## src/rtl/ultrasonic_echo_responder.sv

```systemverilog
// ultrasonic_echo_responder
//   Emulates the sensor side of an HC-SR04-style trigger/echo ranging link.
//   A trigger pulse that is at least TRIG_MIN_US long starts a measurement.
//   After a fixed burst delay, the block raises echo for a width that encodes
//   the distance latched when the trigger fell. A hold-off period then
//   follows, and new triggers are accepted again only after it ends.
//
// Ports
//   clk            system clock
//   rst_n          synchronous active-low reset
//   trigger        trigger line from the ranging controller (asynchronous)
//   distance_cm    emulated target distance in cm, unsigned
//   object_present 1 = target present, 0 = force a timeout-width echo
//   echo           echo pulse back to the controller
//   busy           high while a measurement runs (BURST, ECHO, HOLDOFF)
//   trig_error     one-cycle pulse when a trigger was too short
//   meas_done      one-cycle pulse on the cycle that echo deasserts
module ultrasonic_echo_responder #(
   parameter int unsigned CLKS_PER_US    = 100,
   parameter int unsigned TRIG_MIN_US    = 10,
   parameter int unsigned BURST_DELAY_US = 250,
   parameter int unsigned US_PER_CM      = 58,
   parameter int unsigned MIN_CM         = 2,
   parameter int unsigned MAX_CM         = 400,
   parameter int unsigned TIMEOUT_US     = 38000,
   parameter int unsigned HOLDOFF_US     = 10000
) (
   input  logic       clk,
   input  logic       rst_n,
   input  logic       trigger,
   input  logic [8:0] distance_cm,
   input  logic       object_present,
   output logic       echo,
   output logic       busy,
   output logic       trig_error,
   output logic       meas_done
);

   localparam logic [31:0] CLKS_PER_US_L = 32'(CLKS_PER_US);
   localparam logic [31:0] US_PER_CM_L   = 32'(US_PER_CM);
   localparam logic [31:0] TIMEOUT_US_L  = 32'(TIMEOUT_US);
   localparam logic [8:0]  MIN_CM_L      = 9'(MIN_CM);
   localparam logic [8:0]  MAX_CM_L      = 9'(MAX_CM);

   // Last counter value of each timed state. The counter reads 0 on the
   // first cycle of a state, so a state lasting N cycles ends at N-1.
   localparam logic [31:0] TRIG_LAST    = 32'(TRIG_MIN_US * CLKS_PER_US) - 32'd1;
   localparam logic [31:0] HOLDOFF_LAST = 32'(HOLDOFF_US * CLKS_PER_US) - 32'd1;
   // The FSM sees the trig_s fall one cycle after it happens (it compares
   // against the registered value), and that cycle already counts toward
   // the burst delay. BURST therefore lasts one cycle less than the delay.
   localparam logic [31:0] BURST_LAST   = 32'(BURST_DELAY_US * CLKS_PER_US) - 32'd2;

   typedef enum logic [2:0] {
      IDLE,
      TRIG_HIGH,
      BURST,
      ECHO,
      HOLDOFF
   } stateT;

   stateT       state, stateNext;
   logic [31:0] cycleCnt, cycleCntNext;
   logic        trigMeta, trigSync, trigPrev;
   logic [8:0]  latchedCm;
   logic        latchedPresent;
   logic        latchNow;
   logic        trigErrorQ, trigErrorNext;
   logic        measDoneQ, measDoneNext;

   // Echo width derived from the values latched at trigger fall.
   logic        rangeValid;
   logic [31:0] echoUs;
   logic [31:0] echoCyc;

   always_comb begin
      rangeValid = latchedPresent && (latchedCm >= MIN_CM_L) && (latchedCm <= MAX_CM_L);
      echoUs     = rangeValid ? (32'(latchedCm) * US_PER_CM_L) : TIMEOUT_US_L;
      echoCyc    = echoUs * CLKS_PER_US_L;
   end

   // NOTE: every signal assigned here gets a default first, so no path
   // leaves a value unassigned and no latch is inferred.
   always_comb begin
      stateNext     = state;
      cycleCntNext  = cycleCnt;
      latchNow      = 1'b0;
      trigErrorNext = 1'b0;
      measDoneNext  = 1'b0;

      case (state)
         IDLE: begin
            // Only a real 0->1 transition counts. A trigger that is still high
            // when the FSM returns here has trigPrev=1 and is ignored.
            if (trigSync && !trigPrev) begin
               stateNext = TRIG_HIGH;
            end
         end

         TRIG_HIGH: begin
            if (trigSync) begin
               // A stuck-high trigger waits here; saturate instead of wrapping.
               if (cycleCnt != '1) begin
                  cycleCntNext = cycleCnt + 32'd1;
               end
            end else if (cycleCnt >= TRIG_LAST) begin
               latchNow  = 1'b1;
               stateNext = BURST;
            end else begin
               trigErrorNext = 1'b1;
               stateNext     = IDLE;
            end
         end

         BURST: begin
            if (cycleCnt >= BURST_LAST) begin
               stateNext = ECHO;
            end else begin
               cycleCntNext = cycleCnt + 32'd1;
            end
         end

         ECHO: begin
            if (cycleCnt >= echoCyc - 32'd1) begin
               measDoneNext = 1'b1;
               stateNext    = HOLDOFF;
            end else begin
               cycleCntNext = cycleCnt + 32'd1;
            end
         end

         HOLDOFF: begin
            if (cycleCnt >= HOLDOFF_LAST) begin
               stateNext = IDLE;
            end else begin
               cycleCntNext = cycleCnt + 32'd1;
            end
         end

         default: stateNext = IDLE;
      endcase

      // A single counter serves every state; it restarts on each state entry.
      if (stateNext != state) begin
         cycleCntNext = '0;
      end
   end

   // NOTE: state is updated with non-blocking assignments so that every
   // flop samples the values from before the clock edge.
   always_ff @(posedge clk) begin
      if (!rst_n) begin
         state          <= IDLE;
         cycleCnt       <= '0;
         trigMeta       <= 1'b0;
         trigSync       <= 1'b0;
         trigPrev       <= 1'b0;
         latchedCm      <= '0;
         latchedPresent <= 1'b0;
         trigErrorQ     <= 1'b0;
         measDoneQ      <= 1'b0;
      end else begin
         trigMeta   <= trigger;
         trigSync   <= trigMeta;
         trigPrev   <= trigSync;
         state      <= stateNext;
         cycleCnt   <= cycleCntNext;
         trigErrorQ <= trigErrorNext;
         measDoneQ  <= measDoneNext;
         if (latchNow) begin
            latchedCm      <= distance_cm;
            latchedPresent <= object_present;
         end
      end
   end

   // Decode echo and busy from the registered state. Because of this, a
   // reset edge drops echo immediately.
   assign echo       = (state == ECHO);
   assign busy       = (state == BURST) || (state == ECHO) || (state == HOLDOFF);
   assign trig_error = trigErrorQ;
   assign meas_done  = measDoneQ;

endmodule

```

## config.mk

```make
export PLATFORM = asap7
export DESIGN_NAME = ultrasonic_echo_responder
export DESIGN_NICKNAME = d
export VERILOG_FILES = /design/src/rtl/ultrasonic_echo_responder.sv
export SDC_FILE = /design/constraint.sdc
export NUM_CORES = 1
export LEC_CHECK = 0
export ABC_AREA = 0
export ABC_CLOCK_PERIOD_IN_PS = 950
export BUFFER_PORTS_ARGS = -buffer_cell BUFx2_ASAP7_75t_R
export CORE_MARGIN = 0.75
export CORE_UTILIZATION = 60
export CORNER = BC
export DETAILED_ROUTE_END_ITERATION = 10
export GPL_TIMING_DRIVEN = 0
export HOLD_SLACK_MARGIN = 15.0
export PLACE_DENSITY = 0.79
export SYNTH_ARGS = -nofsm -noshare
export SYNTH_HDL_FRONTEND = slang
export SYNTH_SLANG_ARGS = --single-unit
```

## constraint.sdc

```tcl
# times in ps, capacitances in fF
create_clock -name clk -period 950 [get_ports clk]
set_input_delay 285 -clock clk [delete_from_list [all_inputs] [get_ports clk]]
set_output_delay 285 -clock clk [all_outputs]
set_load 3 [all_outputs]
```

==> impl_metrics.tcl, run 1 <==
set metrics [dict create \
    final_core_util_pct 64.9 \
    period_share_pct 96.8 \
    synth_xor_area_share_pct 9.04 \
    drc 0 \
    synth-simple-area-share_pct 30.2 \
    register_area_um2 14.6 \
    synth_compound_area_share_pct 30.3 \
    clk_pin_slew_ps 23 \
    syn-cell-area_um2 92.7 \
    tns_ps 0 \
    syn_nets 822 \
    die_w_um 13.9 \
    fp-row-count 45 \
    yosysWarnings 1 \
    finalHoldViolations 0 \
    fin_nets 848 \
    cts_num_sinks 50 \
    post-dp-hpwl_um 1560 \
    syn2layout_area_growth_pct 5.64 \
    dp_slack_ps 14.0 \
    relSlewSlack_pct 64.2 \
    clockBufferDepth 2 \
    synth_comb_area_leader "compound AO/OA/AOI/OAI gates" \
    dieHeight_um 13.9 \
    grt_max_degree 17 \
    cp_slowest_cell "FAx1" \
    core-area_um2 151 \
    synth_fa_ha_area_share_pct 7.09 \
    p_per_area_mw_per_mm2 1460 \
    asyncSetResetFlopFracSynth_pct 0 \
    cts_buffers 5 \
    place_congestion 0.586 \
    grtUsageTotal_pct 12.1 \
    ir_drop_mv 0.957 \
    ys_seq_area_share_pct 15.7 \
    cap_violations 0 \
    fill_cells 817 \
    vias_per_cell 8.35 \
    critPathLaunchType "register" \
    final_common_cell "INVx1" \
    topRoutingLayerUsed "M5" \
    slew_viol_final 0 \
    synth_top_cell_area_share_pct 15.7 \
    detail-route-antenna-nets 0 \
    gr-total-overflow 0 \
    finish.instance_area_um2 98.0 \
    drive_gt1_share_pct 36.2 \
    cp_max_fo 10 \
    wirelength_um 1940 \
    syn_inst 789 \
    firstDrtPassIters 4 \
    crit_arrival_ps 958 \
    wire_per_inst_um 2.14 \
    crit_top_cell "FAx1" \
    holdBufCountCts 0 \
    rsz0062_at_grt "false" \
    diodes 0 \
    vias 7567 \
    ioPinCount 17 \
    finalSetupViolCount 0 \
    drt_iter0_drc 171 \
    post_dp_cell_area_um2 96.5 \
    routedLengthm2_um 719 \
    root_buffer "BUFx4" \
    synth_area_leaders "DFFHQNx1 (16%), XNOR2x2 (6.6%), AND3x1 (5.4%), AO21x1 (5.3%), OA211x2 (4.9%)" \
    dieArea_um2 194 \
    yosysTopAreaCell "DFFHQNx1" \
    worstSetupPathType "register to register" \
    p_leak_nw 72.9 \
    ys_ff_latch 50 \
    tritoncts "built" \
    synthesis.area_per_instance_um2 0.118 \
    synthFlopType "DFFHQNx1" \
    port_buffers 16 \
    worst_pin_slew_ps 115 \
    wl_m3_um 1000 \
    post_cts.repair.setup_buffers 0 \
    grt_pass1_vias 6778 \
    status "complete, no violations" \
    max_stage_delay_ps 94 \
    required_ps 988 \
    htree_levels 2 \
    finClkSkew_ps 3.91 \
    start_util_pct 61.5 \
    min_period_ps 919 \
    fmax_mhz 1090 \
    ctsResizeCount 0 \
    hp-class "register to register" \
    m4WireLength_um 194 \
    grt_pass1_wl_um 3120 \
    synth_cell_types 52 \
    multiInputGateArea_um2 71.1 \
    final_cell_mix "INVx1 (75), AND3x1 (57), AO21x1 (56), DFFHQNx1 (50)" \
    setup_ws_ps 30.6 \
    crit_path_end_kind "register" \
    insertion_delay_ps 47 \
]
==> layout make-up <==
type | instances | area share [%]
clock inverter | 1 | 0.119
buffer | 43 | 3.63
timing repair buffer | 19 | 1.46
sequential | 50 | 14.9
inverter | 78 | 3.59
multi-input combinational | 618 | 72.6
clock buffer | 7 | 1.09
tap | 90 | 2.68
==> synth_stat cells (2+ instances only) <==
cell type	count
INVx1	75
AND3x1	57
AO21x1	56
DFFHQNx1	50
NAND2x1	48
OR3x1	43
OA211x2	39
XNOR2x2	38
AND2x2	37
OA21x2	34
BUFx2	32
NOR2x1	25
AND4x1	24
OAI21x1	23
FAx1	20
OR4x1	20
MAJx2	19
OR2x2	13
AO221x1	12
AOI21x1	12
XOR2x2	11
OR5x1	10
AO31x2	8
AOI22x1	8
AND5x1	7
AO32x1	7
AOI211x1	7
BUFx3	6
NAND3x1	5
AO211x2	4
BUFx6f	4
OA22x2	4
OA31x2	4
AO22x1	3
NOR3x1	3
AND4x2	2
INVx2	2
OAI22x1	2
XNOR2x1	2
==> final timing paths <==
check,cells past startpoint,slack [ps],start,endpoint
worst max-delay path,28,31,latchedCm[3],cycleCnt[3]
worst min-delay path,2,41,trigMeta,trigSync
worst max register to register,28,31,latchedCm[3],cycleCnt[3]
worst min register to register,2,41,trigMeta,trigSync
==> layer usage <==
metal  global-route usage (%)  up-vias
M7                          0        -
M5                       1.60        0
M6                          0        0
M4                       2.14       29
M1                          -     2887
M3                       26.0      486
M2                       28.5     4165
==> cells by family (layout without fill, tap and decap cells) <==
| group | Yosys count | in the layout |
|---|---|---|
| fa+ha+maj | 39 | 39 |
| compound gates | 230 | 230 |
| simple gates | 297 | 297 |
| flops | 50 | 50 |
| xor+xnor | 52 | 52 |
| buf+inv | 121 | 148 |
==> stage by stage <==
step	std cells	total power, W	hold WS [ps]
floorplan	789	0.0000858	41.3
global placement	895	0.0000877	42.0
detailed placement	895	0.0000877	42.1
CTS	903	0.000144	40.8
global route	906	0.000146	41.7
finish	906	0.000144	40.7
==> critical path, delay by kind of cell (launching register included) <==
kind | cells | cell delay [ps]
fa+ha+maj | 7 | 354
buf+inv | 7 | 145
compound gates | 10 | 219
xor+xnor | 3 | 95
simple gates | 1 | 18
flops | 1 | 68
==> flip-flops by register name, indices dropped and copies added, names as in the netlist <==
signal	count
cycleCnt	32
state	3
latchedPresent	1
trigMeta	1
meas_done	1
latchedCm	9
trig_error	1
trigPrev	1
trigSync	1
==> where the power goes <==
group	internal [W]	switching [W]	total [W]	leakage, nW
registers	0.0000789	0.000000233	0.0000792	8.24
clock network	0.0000302	0.0000288	0.0000590	1.02
logic	0.00000239	0.00000287	0.00000532	63.6
No activity file was read; power rests on OpenSTA's default activity.
==> inputs of run 2 (changes only) <==
--- a/config.mk
+++ b/config.mk
@@ -6,7 +6,7 @@
 export NUM_CORES = 1
 export LEC_CHECK = 0
 export ABC_AREA = 0
-export ABC_CLOCK_PERIOD_IN_PS = 950
+export ABC_CLOCK_PERIOD_IN_PS = 1010
 export BUFFER_PORTS_ARGS = -buffer_cell BUFx2_ASAP7_75t_R
 export CORE_MARGIN = 0.75
 export CORE_UTILIZATION = 60
==> constraint.sdc (replaced) <==
# times in ps, capacitances in fF
create_clock -name clk -period 1010 [get_ports clk]
set_input_delay 303 -clock clk [delete_from_list [all_inputs] [get_ports clk]]
set_output_delay 303 -clock clk [all_outputs]
set_load 3 [all_outputs]
==> run 2 against run 1 <==
First-iteration DRC count fell by 0.58%. Clock-buffer cell count stayed put. Routed wire length fell by 0.77%. Critical endpoint unchanged. Register-to-register slack gained 36 ps. Sequential share of layout area barely moved. Fmax fell by 2.5%. Final area is 0.27% lower. Hold slack is essentially flat.
==> impl_metrics.tcl, run 2 (same netlist as run 1, synthesis figures left out) <==
set metrics [dict create \
    slew_viol_final 0 \
    tns_ps 0 \
    final_common_cell "INVx1" \
    diodes 0 \
    period_share_pct 93.4 \
    status "complete, no violations" \
    cp_max_fo 10 \
    insertion_delay_ps 47 \
    cts_num_sinks 50 \
    crit_path_end_kind "register" \
    worstReg2RegStart "latchedCm[0]" \
    final_cell_mix "INVx1 (75), AND3x1 (57), AO21x1 (56), DFFHQNx1 (50)" \
    relSlewSlack_pct 64.3 \
    vias 7544 \
    regToRegSetupSlack_ps 67 \
    grt_pass1_vias 6778 \
    post_cts.repair.setup_buffers 0 \
    top_register "cycleCnt" \
    cap_violations 0 \
    worstSetupPathType "register to register" \
    dp_slack_ps 74.0 \
    wire_per_inst_um 2.13 \
    fin_nets 845 \
    p_per_area_mw_per_mm2 1380 \
    cts_buffers 5 \
    drt_iter0_drc 170 \
    power_w 0.000135 \
    root_buffer "BUFx4" \
    worst_pin_slew_ps 114 \
    die_w_um 13.9 \
    setup_ws_ps 66.8 \
    start_util_pct 61.5 \
    dieArea_um2 194 \
    finalSetupViolCount 0 \
    htree_levels 2 \
    required_ps 1048 \
    clockBufferDepth 2 \
    drc 0 \
    finalHoldViolations 0 \
    top_regs "cycleCnt: 32 flops, latchedCm: 9 flops, state: 3 flops" \
    ctsResizeCount 0 \
    p_leak_nw 72.6 \
    finish.instance_area_um2 97.7 \
    whs_endpoint "trigSync" \
    finClkSkew_ps 4.39 \
    port_buffers 16 \
    ioPinCount 17 \
    fmax_mhz 1060 \
    vias_per_cell 8.35 \
    largest_reg_flops 32 \
    crit_arrival_ps 981 \
    max_stage_delay_ps 52 \
    rr_worst_depth 33 \
    min_path_cells 2 \
    holdBufCountCts 0 \
    rsz0062_at_grt "false" \
    grt_pass1_wl_um 3120 \
    ir_drop_mv 0.900 \
    place_congestion 0.586 \
    wirelength_um 1930 \
    dieHeight_um 13.9 \
    critPathLaunchType "register" \
    detail-route-antenna-nets 0 \
    gr-total-overflow 0 \
    clk_pin_slew_ps 23 \
    hp-class "register to register" \
    core-area_um2 151 \
    grtUsageTotal_pct 12.1 \
    post-dp-hpwl_um 1560 \
    cp_slowest_cell "FAx1" \
    final_core_util_pct 64.8 \
    syn2layout_area_growth_pct 5.36 \
    min_period_ps 943 \
    hp-start "trigMeta" \
    drive_gt1_share_pct 35.9 \
    tritoncts "built" \
    r2r-end "cycleCnt[3]" \
    firstDrtPassIters 4 \
    post_dp_cell_area_um2 96.5 \
    fp-row-count 45 \
    grt_max_degree 17 \
]
## run 2: changes by cell type in the layout (fill, tap and decap cells not counted), sizes merged
cell	previous run	this run
BUF	69	66
## run 2: per-layer routing
layer  GRT usage (%)  wire length (um)
M2              28.5               699
M3              26.0               991
M4              2.14               211
M5              1.60                23
M6                 0                 0
M7                 0                 0
## run 2: where the power goes
group          switching, W  internal [W]  leakage (nW)
combinational    0.00000270    0.00000225          63.3
sequential      0.000000218     0.0000743          8.24
clock             0.0000269     0.0000284          1.02
total             0.0000299      0.000105          72.6
## run 2: worst max-delay path, delay by kind of cell (launching register included)
family | cells | cell delay, ps
AOI/OAI and AO/OA | 9 | 189
adders and majority gates | 7 | 261
DFF | 1 | 48
xor gates and xnor gates | 4 | 133
buffers and inverters | 11 | 242
and+or+nand+nor | 2 | 47
## run 2: area by class of cell
class,instances,area (um2)
clock inverter,1,0.117
fill,814,53.2
inverter,78,3.51
tap,90,2.62
multi-input combinational,618,71.1
buffer,43,3.56
timing repair buffer,16,1.17
clock buffer,7,1.06
sequential,50,14.6
## run 2: how the worst max path moves through the flow
| stage | start | end | cells after the start |
|---|---|---|---|
| after global routing | latchedCm[0] | cycleCnt[3] | 33 |
| after CTS | latchedCm[0] | cycleCnt[3] | 33 |
| after detailed placement | latchedCm[3] | cycleCnt[3] | 28 |
| after global placement | latchedCm[0] | cycleCnt[2] | 33 |
| final | latchedCm[0] | cycleCnt[3] | 33 |
| after floorplan | latchedCm[0] | cycleCnt[15] | 33 |
## run 2: through the flow
| stage | cells | hold WS, ps |
|---|---|---|
| 3_3_place_gp | 895 | 42.0 |
| 2_1_floorplan | 789 | 41.3 |
| 6_report | 903 | 40.7 |
| 5_1_grt | 903 | 41.7 |
| 3_5_place_dp | 895 | 42.1 |
| 4_1_cts | 903 | 40.8 |
